===== src/rtl/alu_ctrl_fsm.sv =====
// alu_ctrl_fsm: multicycle ALU/datapath controller; instr valid/ready in, leu/mem_ack in; selector0-4, reg_we/mem_re/mem_we, pc_sel, link_we, done/illegal/timeout pulses, retired count out
module alu_ctrl_fsm #(
  parameter int MEM_TIMEOUT = 15,
  parameter int CNT_W = 16
) (
  input  logic             clk,
  input  logic             rst_n,
  input  logic             instr_valid,
  output logic             instr_ready,
  input  logic [31:0]      instr,
  input  logic             leu,
  input  logic             mem_ack,
  output logic             selector0,
  output logic             selector1,
  output logic             selector2,
  output logic             selector3,
  output logic             selector4,
  output logic             reg_we,
  output logic             mem_re,
  output logic             mem_we,
  output logic [1:0]       pc_sel,
  output logic             link_we,
  output logic             done,
  output logic             illegal,
  output logic             timeout,
  output logic [CNT_W-1:0] retired
);
  localparam int WW = $clog2(MEM_TIMEOUT + 1);
  typedef enum logic [2:0] {IDLE, DECODE, EXEC, MEM, WB, TRAP} state_t;
  typedef enum logic [3:0] {
    OP_ADD, OP_LW, OP_SW, OP_NOR, OP_NORI, OP_NOT, OP_ROLV, OP_RORV,
    OP_JR, OP_JAL, OP_BLEU, OP_ILL
  } op_t;
  state_t state, state_n;
  op_t op, op_d;
  logic [3:0] op_bits;
  logic [WW-1:0] wait_cnt;
  logic done_q;
  logic ctrl;
  logic [2:0] sel;
  logic unused_bits;
  assign unused_bits = ^instr[25:6];
  always_comb begin
    op_d = OP_ILL;
    case (instr[31:26])
      6'b000000:
        case (instr[5:0])
          6'b100000: op_d = OP_ADD;
          6'b100111: op_d = OP_NOR;
          6'b000100: op_d = OP_ROLV;
          6'b000110: op_d = OP_RORV;
          6'b001000: op_d = OP_JR;
          default:   op_d = OP_ILL;
        endcase
      6'b100011: op_d = OP_LW;
      6'b101011: op_d = OP_SW;
      6'b001110: op_d = OP_NORI;
      6'b010000: op_d = OP_NOT;
      6'b000011: op_d = OP_JAL;
      6'b000111: op_d = OP_BLEU;
      default:   op_d = OP_ILL;
    endcase
  end
  always_comb begin
    state_n = state;
    case (state)
      IDLE:    state_n = instr_valid && instr_ready ? DECODE : IDLE;
      DECODE:  state_n = op == OP_ILL ? TRAP : EXEC;
      EXEC:    state_n = (op == OP_LW || op == OP_SW) ? MEM : ctrl ? IDLE : WB;
      MEM:     state_n = mem_ack ? (op == OP_LW ? WB : IDLE) :
                         wait_cnt == WW'(MEM_TIMEOUT) ? TRAP : MEM;
      default: state_n = IDLE;
    endcase
  end
  always_ff @(posedge clk or negedge rst_n) begin
    if (!rst_n) begin
      state    <= IDLE;
      op       <= OP_ADD;
      wait_cnt <= WW'(1);
      done_q   <= 1'b0;
      retired  <= '0;
    end else begin
      state    <= state_n;
      wait_cnt <= state == MEM ? wait_cnt + 1'b1 : WW'(1);
      done_q   <= (state == MEM && mem_ack && op == OP_SW) || (state == WB && op == OP_LW);
      retired  <= retired + CNT_W'(done);
      if (state == IDLE && instr_valid && instr_ready) op <= op_d;
    end
  end
  // Memory ops retire one cycle after leaving MEM/WB; done_q carries that
  // pulse and keeps the unit closed to new work while it is shown.
  assign instr_ready = state == IDLE && !done_q;
  assign ctrl        = op == OP_JR || op == OP_JAL || op == OP_BLEU;
  assign op_bits     = op;
  assign sel         = (state == IDLE || ctrl || op == OP_ILL) ? 3'd0 : op_bits[2:0];
  assign {selector4, selector3} = 2'b00;
  assign {selector2, selector1, selector0} = sel;
  assign reg_we  = state == WB;
  assign mem_re  = state == MEM && op == OP_LW;
  assign mem_we  = state == MEM && op == OP_SW;
  assign pc_sel  = state != EXEC ? 2'b00 : op == OP_JR ? 2'b10 : op == OP_JAL ? 2'b11 :
                   op == OP_BLEU ? {1'b0, leu} : 2'b00;
  assign link_we = state == EXEC && op == OP_JAL;
  assign done    = (state == EXEC && ctrl) || (state == WB && op != OP_LW) || done_q;
  assign illegal = state == TRAP && op == OP_ILL;
  assign timeout = state == TRAP && op != OP_ILL;
endmodule


===== config.mk =====
export PLATFORM = asap7
export DESIGN_NAME = alu_ctrl_fsm
export DESIGN_NICKNAME = d
export VERILOG_FILES = /design/src/rtl/alu_ctrl_fsm.sv
export SDC_FILE = /design/constraint.sdc
export NUM_CORES = 1
export LEC_CHECK = 0
export BUFFER_PORTS_ARGS = -buffer_cell BUFx2_ASAP7_75t_R
export CAP_MARGIN = 5
export CORE_MARGIN = 0.5
export CORE_UTILIZATION = 52
export CORNER = BC
export DETAILED_ROUTE_END_ITERATION = 10
export GPL_ROUTABILITY_DRIVEN = 0
export GPL_TIMING_DRIVEN = 0
export PLACE_DENSITY = 0.87
export SYNTH_ARGS = -nofsm -noshare
export SYNTH_HDL_FRONTEND = slang
export SYNTH_SLANG_ARGS = --single-unit

===== constraint.sdc =====
# times in ps, capacitances in fF
create_clock -name clk -period 310 [get_ports clk]
set_input_delay 46.5 -clock clk [delete_from_list [all_inputs] [get_ports clk]]
set_output_delay 46.5 -clock clk [all_outputs]
set_load 5 [all_outputs]

===== asap7_excerpts/config.mk =====
# Some lines of asap7/config.mk
# A value set with ?= is a default, which the design's own settings replace.
export DONT_USE_CELLS          = *x1p*_ASAP7* *xp*_ASAP7*
export DONT_USE_CELLS          += SDF* ICG*
export PLACE_DENSITY ?= 0.60
export MIN_ROUTING_LAYER       ?= M2
export MIN_CLK_ROUTING_LAYER   ?= M4
export MAX_ROUTING_LAYER       ?= M7

===== asap7_excerpts/tech.lef =====
# Some lines of asap7/lef/asap7_tech_1x_201209.lef
LAYER M2
  TYPE ROUTING ;
  DIRECTION HORIZONTAL ;
  WIDTH 0.018 ;
  PITCH 0.045 0.036 ;
END M2
LAYER M3
  TYPE ROUTING ;
  DIRECTION VERTICAL ;
  PITCH 0.036 ;
  WIDTH 0.018 ;
END M3
LAYER M4
  TYPE ROUTING ;
  DIRECTION HORIZONTAL ;
  PITCH 0.048 ;
  WIDTH 0.024 ;
END M4
LAYER M5
  TYPE ROUTING ;
  DIRECTION VERTICAL ;
  PITCH 0.048 ;
  WIDTH 0.024 ;
END M5
LAYER M6
  TYPE ROUTING ;
  DIRECTION HORIZONTAL ;
  PITCH 0.064 ;
  WIDTH 0.032 ;
END M6
LAYER M7
  TYPE ROUTING ;
  DIRECTION VERTICAL ;
  PITCH 0.064 ;
  WIDTH 0.032 ;
  TYPE ROUTING ;
  DIRECTION VERTICAL ;
END M7
# Some lines of asap7/lef/asap7sc7p5t_28_R_1x_220121a.lef
SITE asap7sc7p5t
  CLASS CORE ;
  SIZE 0.054 BY 0.270 ;
END asap7sc7p5t

===== asap7_excerpts/setRC.tcl =====
# Some lines of asap7/setRC.tcl
# kohm/um and fF/um, for estimates until the routed wires are extracted.
set_layer_rc -layer M2 -resistance 4.62311E-02 -capacitance 1.84542E-01
set_layer_rc -layer M3 -resistance 3.63251E-02 -capacitance 1.53955E-01
set_layer_rc -layer M4 -resistance 2.03083E-02 -capacitance 1.89434E-01
set_layer_rc -layer M5 -resistance 1.93005E-02 -capacitance 1.71593E-01
set_layer_rc -layer M6 -resistance 1.18619E-02 -capacitance 1.76146E-01
set_layer_rc -layer M7 -resistance 1.25311E-02 -capacitance 1.47030E-01
set_wire_rc -signal -resistance 3.23151E-02 -capacitance 1.73323E-01
set_wire_rc -clock -resistance 5.13971E-02 -capacitance 1.44549E-01

===== asap7_excerpts/cells.lib =====
/* An excerpt, not the whole library; the values are those that the flow read. It holds, for a
   selection of cell families, the type with the most instances after synthesis. Some cells of the
   worst setup path after layout are included. Delay tables are given for some arcs of that path,
   cut to the rows and columns near its slews and loads. Where several tables fit an arc's edges,
   the slowest sets its delay; tables that set no delay on this path are left out. All files have
   the units and conditions of the first. Other cells, attributes and tables are omitted. */
/* asap7/lib/NLDM/asap7sc7p5t_AO_RVT_FF_nldm_211120.lib.gz */
library (asap7sc7p5t_AO_RVT_FF_nldm_211120) {
  delay_model : table_lookup;
  capacitive_load_unit (1,ff);
  leakage_power_unit : "1pW";
  time_unit : "1ps";
  voltage_unit : "1V";
  nom_temperature : 0;
  nom_voltage : 0.77;
  operating_conditions (PVT_0P77V_0C) {
    process : 1;
    temperature : 0;
    voltage : 0.77;
  }
  lu_table_template (delay_template_7x7_x1) {
    variable_1 : input_net_transition;
    variable_2 : total_output_net_capacitance;
  }
  cell (AOI221x1_ASAP7_75t_R) {
    area : 0.20412;
    pin (Y) {
      direction : output;
      function : "(!A1 * !B1 * !C) + (!A1 * !B2 * !C) + (!A2 * !B1 * !C) + (!A2 * !B2 * !C)";
      timing () {
        related_pin : "A2";
        timing_sense : negative_unate;
        timing_type : combinational;
        when : "(A1 * !B1 * !B2 * !C)";
        cell_fall (delay_template_7x7_x1) {
          index_1 ("20, 40");
          index_2 ("5.76, 11.52, 23.04");
          values ( \
            "35.9946, 59.1738, 105.076", \
            "40.0908, 63.2839, 109.135" \
          );
        }
      }
    }
    pin (A1) {
      direction : input;
      capacitance : 0.975663;
    }
    pin (A2) {
      direction : input;
      capacitance : 0.929709;
    }
    pin (B1) {
      direction : input;
      capacitance : 0.978058;
    }
    pin (B2) {
      direction : input;
      capacitance : 0.937198;
    }
    pin (C) {
      direction : input;
      capacitance : 0.953341;
    }
  }
}
/* asap7/lib/NLDM/asap7sc7p5t_INVBUF_RVT_FF_nldm_220122.lib.gz */
library (asap7sc7p5t_INVBUF_RVT_FF_nldm_211120) {
  lu_table_template (delay_template_7x7_x1) {
    variable_1 : input_net_transition;
    variable_2 : total_output_net_capacitance;
  }
  cell (BUFx2_ASAP7_75t_R) {
    area : 0.0729;
    pin (Y) {
      direction : output;
      function : "A";
      timing () {
        related_pin : "A";
        timing_sense : positive_unate;
        timing_type : combinational;
        cell_rise (delay_template_7x7_x1) {
          index_1 ("10, 20");
          index_2 ("2.88, 5.76, 11.52");
          values ( \
            "16.6819, 20.7855, 28.5441", \
            "19.4002, 23.4934, 31.2509" \
          );
        }
      }
    }
    pin (A) {
      direction : input;
      capacitance : 0.577042;
    }
  }
  cell (INVx1_ASAP7_75t_R) {
    area : 0.04374;
    leakage_power () {
      value : 32.6162;
    }
    pin (Y) {
      direction : output;
      function : "!A";
      timing () {
        related_pin : "A";
        timing_sense : negative_unate;
        timing_type : combinational;
        cell_rise (delay_template_7x7_x1) {
          index_1 ("10, 20, 40, 80, 160");
          index_2 ("0.72, 1.44, 2.88, 5.76, 11.52");
          values ( \
            "6.61307, 8.77241, 12.5882, 20.1878, 35.2695", \
            "8.68634, 11.5546, 16.0743, 23.6779, 38.7117", \
            "11.5826, 15.3862, 21.4407, 30.6086, 45.8807", \
            "15.5679, 20.7902, 28.861, 41.2033, 59.6935", \
            "21.3729, 28.3053, 39.0587, 55.8996, 80.5968" \
          );
        }
      }
    }
    pin (A) {
      direction : input;
      capacitance : 0.683716;
    }
  }
}
/* asap7/lib/NLDM/asap7sc7p5t_SIMPLE_RVT_FF_nldm_211120.lib.gz */
library (asap7sc7p5t_SIMPLE_RVT_FF_nldm_250407) {
  lu_table_template (delay_template_7x7) {
    variable_1 : input_net_transition;
    variable_2 : total_output_net_capacitance;
  }
  cell (AND5x1_ASAP7_75t_R) {
    area : 0.11664;
    pin (Y) {
      direction : output;
      function : "(A * B * C * D * E)";
      timing () {
        related_pin : "B";
        timing_sense : positive_unate;
        timing_type : combinational;
        cell_rise (delay_template_7x7) {
          index_1 ("20, 40, 80");
          index_2 ("5.76, 11.52");
          values ( \
            "43.4719, 59.4063", \
            "47.1312, 63.1326", \
            "52.1567, 68.4345" \
          );
        }
      }
    }
    pin (A) {
      direction : input;
      capacitance : 0.565781;
    }
    pin (B) {
      direction : input;
      capacitance : 0.521039;
    }
    pin (C) {
      direction : input;
      capacitance : 0.519626;
    }
    pin (D) {
      direction : input;
      capacitance : 0.519304;
    }
    pin (E) {
      direction : input;
      capacitance : 0.560405;
    }
  }
  cell (NOR2x1_ASAP7_75t_R) {
    area : 0.08748;
    cell_leakage_power : 45.8729;
    leakage_power () {
      value : 45.8729;
    }
    pin (Y) {
      direction : output;
      function : "(!A * !B)";
    }
    pin (A) {
      direction : input;
      capacitance : 1.08944;
    }
    pin (B) {
      direction : input;
      capacitance : 1.10419;
    }
  }
  cell (OR3x1_ASAP7_75t_R) {
    area : 0.08748;
    cell_leakage_power : 72.8067;
    leakage_power () {
      value : 72.8067;
    }
    pin (Y) {
      direction : output;
      function : "(A) + (B) + (C)";
    }
    pin (A) {
      direction : input;
      capacitance : 0.653695;
    }
    pin (B) {
      direction : input;
      capacitance : 0.613187;
    }
    pin (C) {
      direction : input;
      capacitance : 0.646268;
    }
  }
}
/* asap7/lib/NLDM/asap7sc7p5t_SEQ_RVT_FF_nldm_220123.lib */
library (asap7sc7p5t_SEQ_RVT_FF_nldm_220123) {
  lu_table_template (delay_template_7x7) {
    variable_1 : input_net_transition;
    variable_2 : total_output_net_capacitance;
  }
  cell (DFFASRHQNx1_ASAP7_75t_R) {
    area : 0.37908;
    leakage_power () {
      value : 190.671;
    }
    pin (QN) {
      direction : output;
      function : "IQN";
      timing () {
        related_pin : "CLK";
        timing_sense : non_unate;
        timing_type : rising_edge;
        cell_fall (delay_template_7x7) {
          index_1 ("10, 20, 40");
          index_2 ("2.88, 5.76");
          values ( \
            "48.2945, 57.9249", \
            "51.0991, 60.73", \
            "55.2367, 64.8754" \
          );
        }
      }
    }
    pin (CLK) {
      direction : input;
      capacitance : 0.503152;
    }
    pin (D) {
      direction : input;
      capacitance : 0.623429;
    }
    pin (RESETN) {
      direction : input;
      capacitance : 0.802909;
    }
    pin (SETN) {
      direction : input;
      capacitance : 1.16446;
    }
    ff (IQN,IQNN) {
      clear : "!SETN";
      clocked_on : "CLK";
      next_state : "!D";
      preset : "!RESETN";
    }
  }
}

The excerpt's cells in the synthesized netlist
{"lib_cell": "INVx1", "count": 32, "total_area_um2": 1.400}
{"lib_cell": "DFFASRHQNx1", "count": 28, "total_area_um2": 10.614}
{"lib_cell": "OR3x1", "count": 15, "total_area_um2": 1.312}
{"lib_cell": "NOR2x1", "count": 14, "total_area_um2": 1.225}
{"lib_cell": "BUFx2", "count": 7, "total_area_um2": 0.510}
{"lib_cell": "AND5x1", "count": 2, "total_area_um2": 0.233}
{"lib_cell": "AOI221x1", "count": 1, "total_area_um2": 0.204}
{"lib_cell": "types not in the excerpt (22)", "count": 97, "total_area_um2": 10.731}
{"lib_cell": "all cells", "count": 196, "total_area_um2": 26.229}

Cell delays on the worst setup path of the routed design
Extracted parasitics: loads include the wires, and delays are computed at the effective capacitance, not at the whole load.
{"block": "layout_path_start", "path_kind": "reg-to-output", "launch_clk_at_ps": 36.7}
{"lib_cell": "DFFASRHQNx1", "arc": "CLK->QN", "edge_in_out": "rise->fall", "input_wire_delay_ps": 0.0, "input_transition_ps": 32.0, "fanout": 6, "load_cap_fF": 4.33, "arc_delay_ps": 58.2, "out_arrival_ps": 94.9}
{"lib_cell": "INVx1", "arc": "A->Y", "edge_in_out": "fall->rise", "input_wire_delay_ps": 0.6, "input_transition_ps": 35.7, "fanout": 5, "load_cap_fF": 3.64, "arc_delay_ps": 22.5, "out_arrival_ps": 118.0}
{"lib_cell": "AND5x1", "arc": "B->Y", "edge_in_out": "rise->rise", "input_wire_delay_ps": 0.2, "input_transition_ps": 30.0, "fanout": 4, "load_cap_fF": 3.34, "arc_delay_ps": 38.4, "out_arrival_ps": 156.6}
{"lib_cell": "AOI221x1", "arc": "A2->Y", "edge_in_out": "rise->fall", "input_wire_delay_ps": 0.4, "input_transition_ps": 27.8, "fanout": 8, "load_cap_fF": 7.01, "arc_delay_ps": 42.2, "out_arrival_ps": 199.2}
{"lib_cell": "INVx1", "arc": "A->Y", "edge_in_out": "fall->rise", "input_wire_delay_ps": 0.7, "input_transition_ps": 75.7, "fanout": 1, "load_cap_fF": 0.62, "arc_delay_ps": 14.4, "out_arrival_ps": 214.3}
{"lib_cell": "BUFx2", "arc": "A->Y", "edge_in_out": "rise->rise", "input_wire_delay_ps": 0.0, "input_transition_ps": 17.5, "fanout": 1, "load_cap_fF": 5.09, "arc_delay_ps": 21.7, "out_arrival_ps": 236.0}
{"block": "layout_path_end", "arrival_time_ps": 236.4, "t_required_ps": 263.5, "slack_ps": 27.1}

==> metrics.csv <==
metric;value;unit
CTS clk-pin slew, worst paths;32;ps
final number of setup-violating endpoints;0;
worst path cell trace;INVx1 > AND5x1 > AOI221x1 > INVx1 > BUFx2;
initial cell density of the core;53.2;%
max capacitance violation total;0;
later-pin clock latency in the skew report;37;ps
post-route insts no fill;322;
post-detailed-route wirelength per cell;1.39;µm
Bufs on Longest Clock Path;2;
Area contributors post-synth;DFFASRHQNx1, XNOR2x2, INVx1;
net total in the final layout;309;
leading cell types in the layout, fill and taps excluded;BUFx2, INVx1, DFFASRHQNx1, TIEHIx1, OR3x1;
# IOs;68;
total congestion overflow;0;
cell area after placement;32.1;µm²
CP Launch Point;op[3];
timing-limited maximum frequency;3540;MHz
slowest library cell on the worst path;DFFASRHQNx1;
number of vias after detailed routing;1944;
Setup Buffers After CTS;0;
count of mapped cells out of synthesis;196;
endpoint of the worst setup timing path;done;
library cell with the largest summed area after synthesis;DFFASRHQNx1;
pin count of the biggest net entering global routing;29;
Cell Area, Synth;26.2;µm²
syn_area_per_cell;0.134;µm²
TritonCTS clock tree;done;
antenna violation net count after detailed routing;0;
register bit count reported by yosys;28;
Synth top area share;40.5;%
cells on worst reg2reg path;6;
number of different library cells in the post-synthesis netlist;29;
share of final-layout standard cells stronger than drive strength 1;36.7;%
number of hold-repair buffers added at the cts stage;0;
deepest level of the CTS H-tree;1;
worst endpoint required time;264;ps
signed area change from the synthesized netlist to the final layout;23.2;%
final critical-path share of the clock period;91.2;%
Port-buffer cells;43;
cell mode on critical path;INVx1;
total power per unit cell area;15700;nW/µm²
Synth Warn #;1;
nature of the critical path endpoint;primary output;
clk sink count;28;
worst-margin pin slew;91.0;ps
final clock skew;3.41;ps
critical path's largest stage delay;58;ps
worst-case headroom to the max-slew limit;71.6;%
startpoint of the lowest-slack register-to-register path;op[3];
critical path type;reg2out;
number of filler instances in the final layout;265;
Period minus WS final;283;ps
# resized after CTS;0;
number of endpoints with negative hold slack in the final report;0;
setup TNS after final layout;0;ps
routed wire length;446;µm
leading cell type in the layout, fill and taps excluded;BUFx2;
r2r endpoint;retired[8];
root buffer cell;BUFx2;
Die X;8.10;µm
GR Util All Layers;8.86;%
instance count after placement with tap cells included;319;
number of violations reported at the end of detailed-routing iteration 0;42;
first-pass iteration count of the detailed router;4;
setup slack of the most critical reg-to-reg path;43;ps
final instance area;32.3;µm²
number of slew-limit violations in the final report;0;
sequential share of the synthesized area;40.5;%
worst supply voltage drop on vdd;3.56;mV
Placeable Area;49.3;µm²
number of standard-cell rows in the floorplan;26;
number of global-route vias before repair;1884;
hold slack;18.1;ps
setup repair after global routing missed its margin;false;
wire length of the first global-routing pass;778;µm
Inserted Clock Buffers;3;
static leakage;17.1;nW
area of the die;65.6;µm²
highest fanout seen on the critical path;8;
DRC violation count after routing;0;
hold crit path type;in2async;
arrival time at the worst endpoint;236;ps
Antenna diodes;0;
outcome;finished, final reports clean;
routed vias/inst;6.04;
DIE HEIGHT;8.10;µm
half-perimeter wire length of the detailed placement result;363;µm
critical path launch point type;flip-flop;
-- stage by stage --
stage | worst slack (ps) | util (%) | total power, mW
after global placement | 51.8 | 65.1 | 0.456
after floorplan | 66.2 | - | 0.402
after CTS | 27.8 | 65.6 | 0.508
after detailed placement | 50.5 | 65.1 | 0.459
after global routing | 18.3 | 65.6 | 0.524
final | 27.1 | 65.6 | 0.507
-- worst min path at each step --
stage	slack, ps	endpoint	cells after the start
6_report	18	wait_cnt[1]	1
5_1_grt	19	done_q	2
4_1_cts	19	wait_cnt[1]	1
3_5_place_dp	42	retired[15]	2
3_3_place_gp	42	retired[15]	2
2_1_floorplan	21	wait_cnt[0]	0
-- power breakdown --
group	total, mW	switching (mW)	internal (mW)
Combinational	0.286	0.160	0.126
Sequential	0.170	0.0317	0.138
Clock	0.0509	0.0375	0.0134
-- synthesized netlist by cell type (all sizes together) --
cell	n
INV	32
DFFASRHQN	28
OR3	17
NOR2	14
XNOR2	13
AND2	12
AND3	12
OR4	11
BUF	7
OA21	7
OAI21	7
OR2	7
AND4	5
AOI21	5
AO21	3
XOR2	3
AND5	2
AO221	2
NAND2	2
OR5	2
AOI211	1
AOI221	1
NAND3	1
TIEHI	1
TIELO	1
-- layout make-up --
cell class / instances / area [µm²] / area share [%]
buffer: 7 / 0.510 / 1.58
clock buffer: 3 / 0.219 / 0.677
inverter: 32 / 1.40 / 4.33
multi-input combinational: 127 / 13.6 / 42.1
sequential: 28 / 10.6 / 32.8
tap: 52 / 1.52 / 4.69
tie: 30 / 1.31 / 4.06
timing repair buffer: 43 / 3.13 / 9.70
-- state kept, by name (all words and copies together) (netlist names) --
register,count
state,3
wait_cnt,4
done_q,1
retired,16
op,4
-- worst max-delay path, delay by kind of cell (launching register included) --
family	cells	cell delay (ps)
AND/OR/NAND/NOR	1	38
flip-flops	1	58
AO/OA/AOI/OAI	1	42
buffers and inverters	3	59
-- logic make-up (layout without fill, tap and decap cells) --
| family | after synthesis | after routing | share of synthesized area [%] |
|---|---|---|---|
| xor+xnor | 16 | 16 | 9.84 |
| other cells | 2 | 30 | 0.334 |
| buf+inv | 39 | 85 | 7.28 |
| flops | 28 | 28 | 40.5 |
| compound gates | 26 | 26 | 11.6 |
| simple gates | 85 | 85 | 30.5 |
-- layer usage --
| metal | routed length, µm | track usage (%) | vias up |
|---|---|---|---|
| M1 | - | - | 771 |
| M2 | 170 | 20.6 | 1042 |
| M3 | 221 | 17.8 | 109 |
| M4 | 37 | 2.19 | 22 |
| M5 | 16 | 2.69 | 0 |
| M6 | 0 | 0 | 0 |
| M7 | 0 | 0 | - |
Power figures use the tool's default switching activity.
